$ cat src/rtl/noc_flit_decoder.sv
`default_nettype none
`timescale 1ns/1ps
// ============================================================================
// Module   : noc_flit_decoder
// Brief    : NoC flit receive path. It performs Hamming(7,4) single-error
//            correction and repacks flits into bytes behind a credit-gated
//            show-ahead FIFO.
// Revision : 1.0 - initial release
// ============================================================================
module noc_flit_decoder #(
    parameter int FIFO_DEPTH = 4,
    parameter int CNT_W      = 16
) (
    input  logic                          clk,
    input  logic                          rst_n,
    input  logic                          in_valid,
    output logic                          in_ready,
    input  logic [10:0]                   in_flit,
    input  logic [1:0]                    in_ctrl,
    output logic                          out_valid,
    input  logic                          out_ready,
    output logic [7:0]                    out_byte,
    output logic                          out_corrected,
    input  logic                          clr_counts,
    output logic [CNT_W-1:0]              corr_count,
    output logic [CNT_W-1:0]              drop_count,
    output logic [$clog2(FIFO_DEPTH):0]   fifo_level
);

    localparam int                 c_PTR_W     = $clog2(FIFO_DEPTH);
    localparam int                 c_LVL_W     = c_PTR_W + 1;
    localparam logic [1:0]         c_CTRL_DATA = 2'd2;
    localparam logic [c_LVL_W:0]   c_DEPTH     = (c_LVL_W + 1)'(FIFO_DEPTH);
    localparam logic [CNT_W-1:0]   c_CNT_MAX   = '1;

    logic                 r_run;
    logic                 r_s1_valid;
    logic [10:0]          r_s1_flit;
    logic [1:0]           r_s1_ctrl;
    logic [8:0]           r_mem [FIFO_DEPTH];
    logic [c_PTR_W-1:0]   r_wr_ptr;
    logic [c_PTR_W-1:0]   r_rd_ptr;
    logic [c_LVL_W-1:0]   r_level;
    logic [CNT_W-1:0]     r_corr_count;
    logic [CNT_W-1:0]     r_drop_count;

    logic [6:0]           w_cw;
    logic [6:0]           w_flip;
    logic [6:0]           w_fix;
    logic [2:0]           w_syn;
    logic [3:0]           w_data;
    logic                 w_accept;
    logic                 w_push;
    logic                 w_drop;
    logic                 w_pop;
    logic                 w_has_err;
    logic [c_LVL_W:0]     w_credit;

    // Syndrome directly names the 1-based position of a single flipped bit
    assign w_cw      = r_s1_flit[10:4];
    assign w_syn     = {w_cw[3] ^ w_cw[4] ^ w_cw[5] ^ w_cw[6],
                        w_cw[1] ^ w_cw[2] ^ w_cw[5] ^ w_cw[6],
                        w_cw[0] ^ w_cw[2] ^ w_cw[4] ^ w_cw[6]};
    assign w_has_err = (w_syn != 3'd0);
    assign w_flip    = w_has_err ? (7'd1 << (w_syn - 3'd1)) : 7'd0;
    assign w_fix     = w_cw ^ w_flip;
    assign w_data    = {w_fix[6], w_fix[5], w_fix[4], w_fix[2]};

    assign w_push    = r_s1_valid && (r_s1_ctrl == c_CTRL_DATA);
    assign w_drop    = r_s1_valid && (r_s1_ctrl != c_CTRL_DATA);
    assign out_valid = (r_level != '0);
    assign w_pop     = out_valid && out_ready;

    // Credit counts the flit still in S1, so S2 can never overrun the FIFO
    assign w_credit  = {1'b0, r_level} + {{c_LVL_W{1'b0}}, r_s1_valid};
    assign in_ready  = r_run && (w_credit < c_DEPTH);
    assign w_accept  = in_valid && in_ready;

    assign out_byte      = out_valid ? r_mem[r_rd_ptr][7:0] : 8'd0;
    assign out_corrected = out_valid ? r_mem[r_rd_ptr][8]   : 1'b0;
    assign fifo_level    = r_level;
    assign corr_count    = r_corr_count;
    assign drop_count    = r_drop_count;

    always_ff @(posedge clk or negedge rst_n) begin
        if (!rst_n) begin
            r_run      <= 1'b0;
            r_s1_valid <= 1'b0;
            r_s1_flit  <= 11'd0;
            r_s1_ctrl  <= 2'd0;
        end else begin
            r_run      <= 1'b1;
            r_s1_valid <= w_accept;
            if (w_accept) begin
                r_s1_flit <= in_flit;
                r_s1_ctrl <= in_ctrl;
            end
        end
    end

    always_ff @(posedge clk) begin
        if (w_push) begin
            r_mem[r_wr_ptr] <= {w_has_err, w_data, r_s1_flit[3:0]};
        end
    end

    always_ff @(posedge clk or negedge rst_n) begin
        if (!rst_n) begin
            r_wr_ptr <= '0;
            r_rd_ptr <= '0;
            r_level  <= '0;
        end else begin
            if (w_push) begin
                r_wr_ptr <= r_wr_ptr + 1'b1;
            end
            if (w_pop) begin
                r_rd_ptr <= r_rd_ptr + 1'b1;
            end
            case ({w_push, w_pop})
                2'b10:   r_level <= r_level + 1'b1;
                2'b01:   r_level <= r_level - 1'b1;
                default: r_level <= r_level;
            endcase
        end
    end

    always_ff @(posedge clk or negedge rst_n) begin
        if (!rst_n) begin
            r_corr_count <= '0;
            r_drop_count <= '0;
        end else if (clr_counts) begin
            r_corr_count <= '0;
            r_drop_count <= '0;
        end else begin
            if (w_push && w_has_err && (r_corr_count != c_CNT_MAX)) begin
                r_corr_count <= r_corr_count + 1'b1;
            end
            if (w_drop && (r_drop_count != c_CNT_MAX)) begin
                r_drop_count <= r_drop_count + 1'b1;
            end
        end
    end

endmodule
`default_nettype wire

$ cat config.mk
export PLATFORM = asap7
export DESIGN_NAME = noc_flit_decoder
export DESIGN_NICKNAME = d
export VERILOG_FILES = /design/src/rtl/noc_flit_decoder.sv
export SDC_FILE = /design/constraint.sdc
export NUM_CORES = 1
export LEC_CHECK = 0
export ABC_CLOCK_PERIOD_IN_PS = 760
export BUFFER_PORTS_ARGS = -buffer_cell BUFx3_ASAP7_75t_R
export CAP_MARGIN = 20
export CORE_MARGIN = 1.2
export CORE_UTILIZATION = 44
export CORNER = TC
export DETAILED_ROUTE_END_ITERATION = 16
export PLACE_DENSITY = 0.65
export SYNTH_ARGS = -nofsm -noshare
export SYNTH_HDL_FRONTEND = slang
export SYNTH_SLANG_ARGS = --single-unit
$ cat constraint.sdc
# times in ps, capacitances in fF
create_clock -name clk -period 760 [get_ports clk]
set_input_delay 114 -clock clk [delete_from_list [all_inputs] [get_ports clk]]
set_output_delay 114 -clock clk [all_outputs]
set_load 1 [all_outputs]
# Word level (Yosys, flattened, before mapping)
# Memories as Yosys holds them, arrays and structs flattened.
# Cells that the tools add are included.
# word_totals
regBits	54
ramBits	36
elab_cells	59
n_memories	1
# mem_list
name	depth	width	rd	rd_ports_with_merged_regs	write_ports	line_no	source
r_mem	4	9	1	0	1	40	logic [8:0] r_mem [FIFO_DEPTH];
# op_classes
addsub	8
n_lt_le_gt_ge	1
n_eq_ne	6
shifts	1
n_mux	10
bitwise	10
n_reduce_logical	13
# op_table
operator	n
2-to-1 mux 16 bit	4
adder 16 x 1 -> 16 bit, second input constant	2
!= test 16 bit, second input constant	2
XOR 1 bit	9
logical AND 1 bit	8
2-to-1 mux 8 bit	1
2-to-1 mux 7 bit	1
<< shifter 1 x 3 -> 7 bit, first input constant	1
XOR 7 bit	1
case mux 3 bit (2 select lines)	1
nonzero test 2 bit	3
nonzero test 3 bit	2
subtractor 3 x 1 -> 3 bit, second input constant	2
adder 2 x 1 -> 2 bit, second input constant	2
adder 3 x 1 -> 4 bit	1
equality test 2 bit, second input constant	2
< comparator 4 x 3 -> 1 bit, second input constant	1
adder 3 x 1 -> 3 bit, second input constant	1
2-to-1 mux 1 bit	3
equality test 2 x 1 -> 1 bit, second input constant	1
!= test 2 bit, second input constant	1

# Logic depth before layout (Yosys ltp)
# Gate-level depths: netlist of the first run.
# logic_depth
word_depth	8
depth_mapped	7
mapped_depth_nobuf	5

# Least setup slack after synthesis of the first run
# OpenSTA, ideal clock, no wires.
# synth_timing
path_type	register to output
from	reg r_rd_ptr[0]
to	out out_byte[3]
t_arrival_ps	186.3
required_time_ps	646.0
setup_slack_ps	459.7
stages_incl_launch_ff	5
cell_sequence	DFFASRHQNx1 BUFx2 BUFx2 OA211x2 OA21x2
# synth_via
elab_chain_cells	2
# synth_lines
element	line_no	source
start, declared	42	logic [c_PTR_W-1:0] r_rd_ptr;
start signal, assigned	117	r_rd_ptr <= r_rd_ptr + 1'b1;
memory read (4 x 9 bit)	--	
2-to-1 mux 8 bit	79	assign out_byte = out_valid ? r_mem[r_rd_ptr][7:0] : 8'd0;
end, declared	22	output logic [7:0] out_byte,
# Every way passes these cells.

# Worst setup path in the final report of the first run
# layout_timing
from	reg r_rd_ptr[1]
to	out out_byte[6]
# Same word-level chain as after synthesis.

==> results of run 1 <==
## where the power goes
group | switching (mW) | internal (mW)
clock | 0.0556 | 0.0400
combinational | 0.153 | 0.177
sequential | 0.0377 | 0.182
total | 0.247 | 0.399
## area by class of cell
| type | instances | area (um^2) | share of cell area (%) |
|---|---|---|---|
| Clock buffer | 10 | 1.36 | 1.66 |
| Clock inverter | 6 | 1.08 | 1.32 |
| Inverter | 68 | 2.97 | 3.64 |
| Multi-Input combinational cell | 329 | 34.6 | 42.4 |
| Sequential cell | 90 | 31.0 | 37.9 |
| Tap cell | 92 | 2.68 | 3.28 |
| Tie cell | 55 | 2.41 | 2.94 |
| Timing Repair Buffer | 64 | 5.60 | 6.85 |
## through the flow
stage	std cells	worst slack, ps	hold WS [ps]
global placement	698	413	65.5
global route	714	324	55.9
CTS	714	338	59.2
floorplan	567	460	64.1
finish	714	336	60.7
detailed placement	698	413	65.6
## cells by family (layout without fill, tap and decap cells)
family	count (synthesis)	after routing	share of synthesized area, %
other	1	55	0.0618
XOR/XNOR	29	29	6.61
flip-flops	90	90	43.8
buffers and inverters	93	148	7.23
AND/OR/NAND/NOR	177	177	23.5
AO/OA/AOI/OAI	123	123	18.9
## worst register-to-register path, stage delays in order, from the launching register on
cell and delay [ps]:
DFFASRHQNx1 85, XOR2x2 49, XNOR2x2 40, OR3x1 80
NAND2x1 48, AND3x1 31
## worst max-delay path by stage
stage	from	end	slack [ps]	depth (start not counted)
CTS	r_rd_ptr[1]$_DFFE_PN0P_	out_byte[6]	338	4
finish	r_rd_ptr[1]$_DFFE_PN0P_	out_byte[6]	336	4
floorplan	r_rd_ptr[0]$_DFFE_PN0P_	out_byte[3]	460	4
global route	r_rd_ptr[1]$_DFFE_PN0P_	out_byte[6]	324	4
global placement	r_s1_valid$_DFF_PN0_	r_s1_flit[2]$_DFFE_PN0P_	413	5
detailed placement	r_s1_flit[9]$_DFFE_PN0P_	corr_count[9]$_DFFE_PN0P_	413	5
## metal layers
layer / track usage [%] / vias up
M5: 2.49 / 0
M7: 0 / -
M4: 2.24 / 41
M3: 14.2 / 229
M1: - / 1870
M2: 17.6 / 2703
M6: 0 / 0
## synth_stat cells
library cell	instances
AND2x2	18
AND3x1	21
AND3x2	1
AND4x1	4
AND4x2	1
AND5x1	1
AO21x1	30
AO31x2	1
AOI211x1	7
AOI21x1	7
BUFx2	19
BUFx3	2
BUFx6f	4
DFFASRHQNx1	54
DFFHQNx1	36
INVx1	68
NAND2x1	60
NAND3x1	1
NOR2x1	17
NOR3x1	6
OA211x2	22
OA21x2	51
OA31x2	1
OAI21x1	4
OR2x2	4
OR3x1	18
OR3x2	1
OR4x1	16
OR5x1	8
TIEHIx1	1
XNOR2x1	2
XNOR2x2	24
XOR2x2	3
## flip-flops by register name (all words and copies together), names as in the netlist
signal,cells
drop_count,16
corr_count,16
r_run,1
r_s1_ctrl,2
r_mem,36
r_s1_flit,11
fifo_level,3
r_wr_ptr,2
r_rd_ptr,2
r_s1_valid,1
==> reports/metrics.cfg, run 1 <==
[status]
status=completed

[logic_synthesis]
synth.cell_area_um2=70.8
synth_cell_types=33
yosysWarnings=1
synth_seq_cells=90
synth_top_area_share_pct=28.9
syn_avg_cell_area_um2=0.138
synthTopCellsByArea=DFFASRHQNx1 29%, DFFHQNx1 15%, NAND2x1 7.4%
syn_inst=513
yosys.area.top_type=DFFASRHQNx1
seq_area_frac_synth_pct=43.8

[clock_network]
postCtsSetupRepairBufs=0
cts_tree=done
post_cts_resized=0
cts-htree-levels=3
clock_path_buffers=2
cts.clk_slew.worst_paths_ps=32
cts_buffers=9
root_buffer=BUFx4
clk_latency_ps=68
cts.sink_count=90
ctsHoldBuffers=0

[critical_path]
reg2reg_depth=5
path_class=reg2out
crit_path_cell_trace=INVx1 -> OA211x2 -> OA21x2 -> BUFx3
r2r-start=r_s1_flit[9]$_DFFE_PN0P_
worst_setup_path_start_kind=flop
cp_slowest_cell=DFFASRHQNx1
crit_fanout=11
r2r_setup_slack_ps=408
worst_ep_required_time_ps=646
arrival_ps=310
max_stage_delay_ps=94
regToRegEndpoint=corr_count[2]$_DFFE_PN0P_
crit_buf_inv=2
endpoint_kind=output pin
cpLargestDelayFamily=flip-flops

[detailed_routing]
vias_per_cell=6.78
wl_m2_um=563
drcViolationCount=0
route.vias.total=4843
highest_layer=M5
dr.pass1.iters=4
ant_nets=0
finalWirelength_um=1350
route.m4.wl_um=99
wl_per_cell_um=1.88
wl_m3_um=638
drtIter0Drc=123

[die]
die_area_um2=227
core_area_um2=157
die_y_um=15.1
initial_utilization_pct=45.1
rows=46
die-width_um=15.1
num_io_pins=64

[finish]
syn_to_final_growth_pct=15.5
layout_commonest_cell=INVx1
most-common-layout-cells=68 x INVx1, 64 x BUFx3, 60 x NAND2x1, 55 x TIEHIx1, 54 x DFFASRHQNx1
fin_area_um2=81.7
fillers=830
postLayoutCoreUtil_pct=52.1
nNetsFinal=635
drive_gt1_share_pct=33.3
diodes=0

[timing]
tightestPinTransition_ps=182
slew_violations=0
fin_worst_skew_ps=5.55
min_period_over_period_pct=55.8
tns_ps=0
final_hold_viol_count=0
timing.slew.headroom_pct=43.2
period_minus_slack_ps=424
rsz0062_at_grt=false
fmaxAchievable_mhz=2360
finalSetupViolCount=0

[worst_hold_path]
min_path_type=in2reg
hold_depth=2
hold_path_end=r_s1_flit[1]$_DFFE_PN0P_
worstHoldStart=in_flit[1]

[global_routing]
track_usage_pct=7.46
grt_start_max_net_pins=55
grt_pass1_vias=4445
gr-total-overflow=0
grt_pass1_wl_um=2210

[power]
power.leakage_nw=64.0
powerDensity_nw_per_um2=7900
finalPower_mw=0.646
peakVddDrop_uv=3090

[placement]
io_buffer_count=63
placed_area_um2=79.3
dp.final_hpwl_um=954
gp_congestion=0.534

[flow_run]
drv_cap=0

Note: power is estimated with default switching activity, not from simulation.
==> run 2: changes to the inputs <==
Settings changed: ABC_AREA from default to 1, ABC_CLOCK_PERIOD_IN_PS 760 to 410, PLACE_DENSITY 0.65 to 0.64.
Clock period 760 ps to 410 ps, I/O delays scaled along.
==> run 2 against run 1 <==
Global-route usage shrank 0.34 points. Via count up 3.9%. Combinational power grew 91%. Clock skew shrank 0.53 ps. Synthesized cell count rose by 12%. Sequential cell count is the same. Worst hold slack got worse by 52 ps. Critical path type unchanged.
==> reports/metrics.cfg, run 2 <==
[timing]
tightestPinTransition_ps=183
period_minus_slack_ps=370
finalSetupViolCount=0
fin_worst_skew_ps=5.03
fmaxAchievable_mhz=2700
timing.slew.headroom_pct=42.7
worst_hold_slack_ps=8.32
min_period_over_period_pct=90.3
rsz0062_at_grt=false
tns_ps=0
slew_violations=0
final_hold_viol_count=0

[clock_network]
clock_path_buffers=2
cts.sink_count=90
cts_tree=done
root_buffer=BUFx4
clk_latency_ps=67
cts_buffers=9
postCtsSetupRepairBufs=0
cts.clk_slew.worst_paths_ps=31
cts-htree-levels=3

[logic_synthesis]
seq_area_frac_synth_pct=40.8
synth_common_cells=76 x INVx1, 75 x NOR2x1, 73 x AO21x1
synth.cell_area_um2=75.9
yosysWarnings=1
synth_top_area_share_pct=27.0
syn_avg_cell_area_um2=0.132
synthTopCellsByArea=DFFASRHQNx1 27%, DFFHQNx1 14%, NOR2x1 8.6%
synth_cell_types=32
synth_seq_cells=90
syn_inst=574
yosys.area.top_type=DFFASRHQNx1
synth_flop_cell=DFFASRHQNx1
post-synth-top-count-cell=INVx1
async_reset_ff_share_pct=60.0

[power]
pwr-share-seq_pct=34.1
powerDensity_nw_per_um2=13600
power.leakage_nw=66.2
p_comb_share_pct=52.8
peakVddDrop_uv=4150
sw_frac_of_total_pct=42.3
p_sw_mw=0.505
clkPwrFrac_pct=13.1
p_int_mw=0.688

[critical_path]
max_stage_delay_ps=59
worst_ep_required_time_ps=349
r2r_setup_slack_ps=56
arrival_ps=309
crit_buf_inv=3
crit_path_cell_trace=BUFx3 -> INVx2 -> AO21x1 -> AO21x1 -> AOI21x1 -> BUFx3
endpoint_kind=output pin
worst_setup_path_start_kind=flop
cpLargestDelayFamily=buffers and inverters
path_class=reg2out
cp_slowest_cell=DFFASRHQNx1
crit_fanout=19

[detailed_routing]
ant_nets=0
drtIter0Drc=122
dr.pass1.iters=3
vias_per_cell=6.37
drcViolationCount=0
wl_per_cell_um=1.72
route.vias.total=5032
finalWirelength_um=1360

[global_routing]
grt_pass1_wl_um=2290
gr-total-overflow=0
grt_start_max_net_pins=55
track_usage_pct=7.12
grt_pass1_vias=4852

[die]
die_area_um2=241
num_io_pins=64
die_y_um=15.5
rows=48
die-width_um=15.5
core_area_um2=169
initial_utilization_pct=44.8

[placement]
io_buffer_count=63
dp.final_hpwl_um=1020
gp_congestion=0.528
dp_cells=774

[finish]
top_register=r_mem
diodes=0
final_cells=790
postLayoutCoreUtil_pct=51.7
largest_reg_flops=36
drive_gt1_share_pct=22.5
most-common-layout-cells=75 x INVx1, 75 x NOR2x1, 74 x BUFx3, 73 x AO21x1, 55 x TIEHIx1
nNetsFinal=707
fillers=900
syn_to_final_growth_pct=15.5

[status]
status=completed

[flow_run]
drv_cap=0

[worst_hold_path]
min_path_type=in2reg

==> run 2: area by class of cell <==
type                    count  area [um^2]  share of cell area, %
multi-input cells         377         39.2                   44.7
flip-flops and latches     90         31.0                   35.3
repair buffers             75         6.62                   7.55
inverters                  81         3.63                   4.14
well taps                  96         2.80                   3.19
tie cells                  55         2.41                   2.74
clock inverters             7         1.14                   1.30
clock buffers               9        0.919                   1.05
==> run 2: path summary, 6_finish.rpt <==
kind | start | endpoint | cells past startpoint
max in group asynchronous | rst_n | corr_count[3]$_DFFE_PN0P_ | 1
worst max register to register | drop_count[0]$_DFFE_PN0P_ | drop_count[3]$_DFFE_PN0P_ | 9
worst max-delay path | r_rd_ptr[1]$_DFFE_PN0P_ | out_byte[7] | 6
worst min register to register | r_mem[1][8]$_DFFE_PP_ | r_mem[1][8]$_DFFE_PP_ | 1
worst min-delay path | in_flit[4] | r_s1_flit[4]$_DFFE_PN0P_ | 2
min in group asynchronous | rst_n | r_s1_flit[1]$_DFFE_PN0P_ | 1
==> run 2: layer usage <==
metal | up-vias | track usage (%) | routed length (um)
M5 | 0 | 2.72 | 55
M1 | 2017 | - | -
M4 | 59 | 1.63 | 85
M6 | 0 | 0 | 0
M3 | 205 | 13.6 | 647
M2 | 2751 | 17.0 | 569
M7 | - | 0 | 0
==> run 2: power groups by stage <==
stage               Clock, mW  Sequential, mW  Combinational [mW]
finish                  0.156           0.407               0.630
global route            0.167           0.413               0.664
CTS                     0.159           0.407               0.633
detailed placement          0           0.417               0.632
global placement            0           0.416               0.626
floorplan                   0           0.403               0.545
==> run 2: worst register-to-register path: cells and delay by family (launching register included) <==
| kind | cells | stage delay (ps) |
|---|---|---|
| flip-flops | 1 | 83 |
| AND/OR/NAND/NOR | 6 | 161 |
| buffers and inverters | 1 | 45 |
| AO/OA/AOI/OAI | 2 | 53 |
==> run 2: cell families (layout without fill, tap and decap cells) <==
logic type	Yosys count	count (layout)	share of synthesized area [%]
other cells	1	55	0.0577
buf+inv	106	172	7.50
simple gates	180	180	22.9
compound gates	173	173	23.6
flops	90	90	40.8
xor+xnor	24	24	5.09
==> run 2: per-stage QoR <==
stage / power [mW] / worst slack [ps] / cell area, um^2
after global routing: 1.24 / 27.4 / 87.6
final: 1.19 / 39.7 / 87.6
after CTS: 1.20 / 13.0 / 87.6
after detailed placement: 1.05 / 55.1 / 85.6
after floorplan: 0.948 / 92.7 / 78.2
after global placement: 1.04 / 64.4 / 85.6
==> run 2: repair_timing <==
| item | in CTS | in global routing |
|---|---|---|
| gates resized for setup | 0 | 1 |
| hold buffers | 0 | 0 |
| setup endpoints to repair | 0 | 6 |
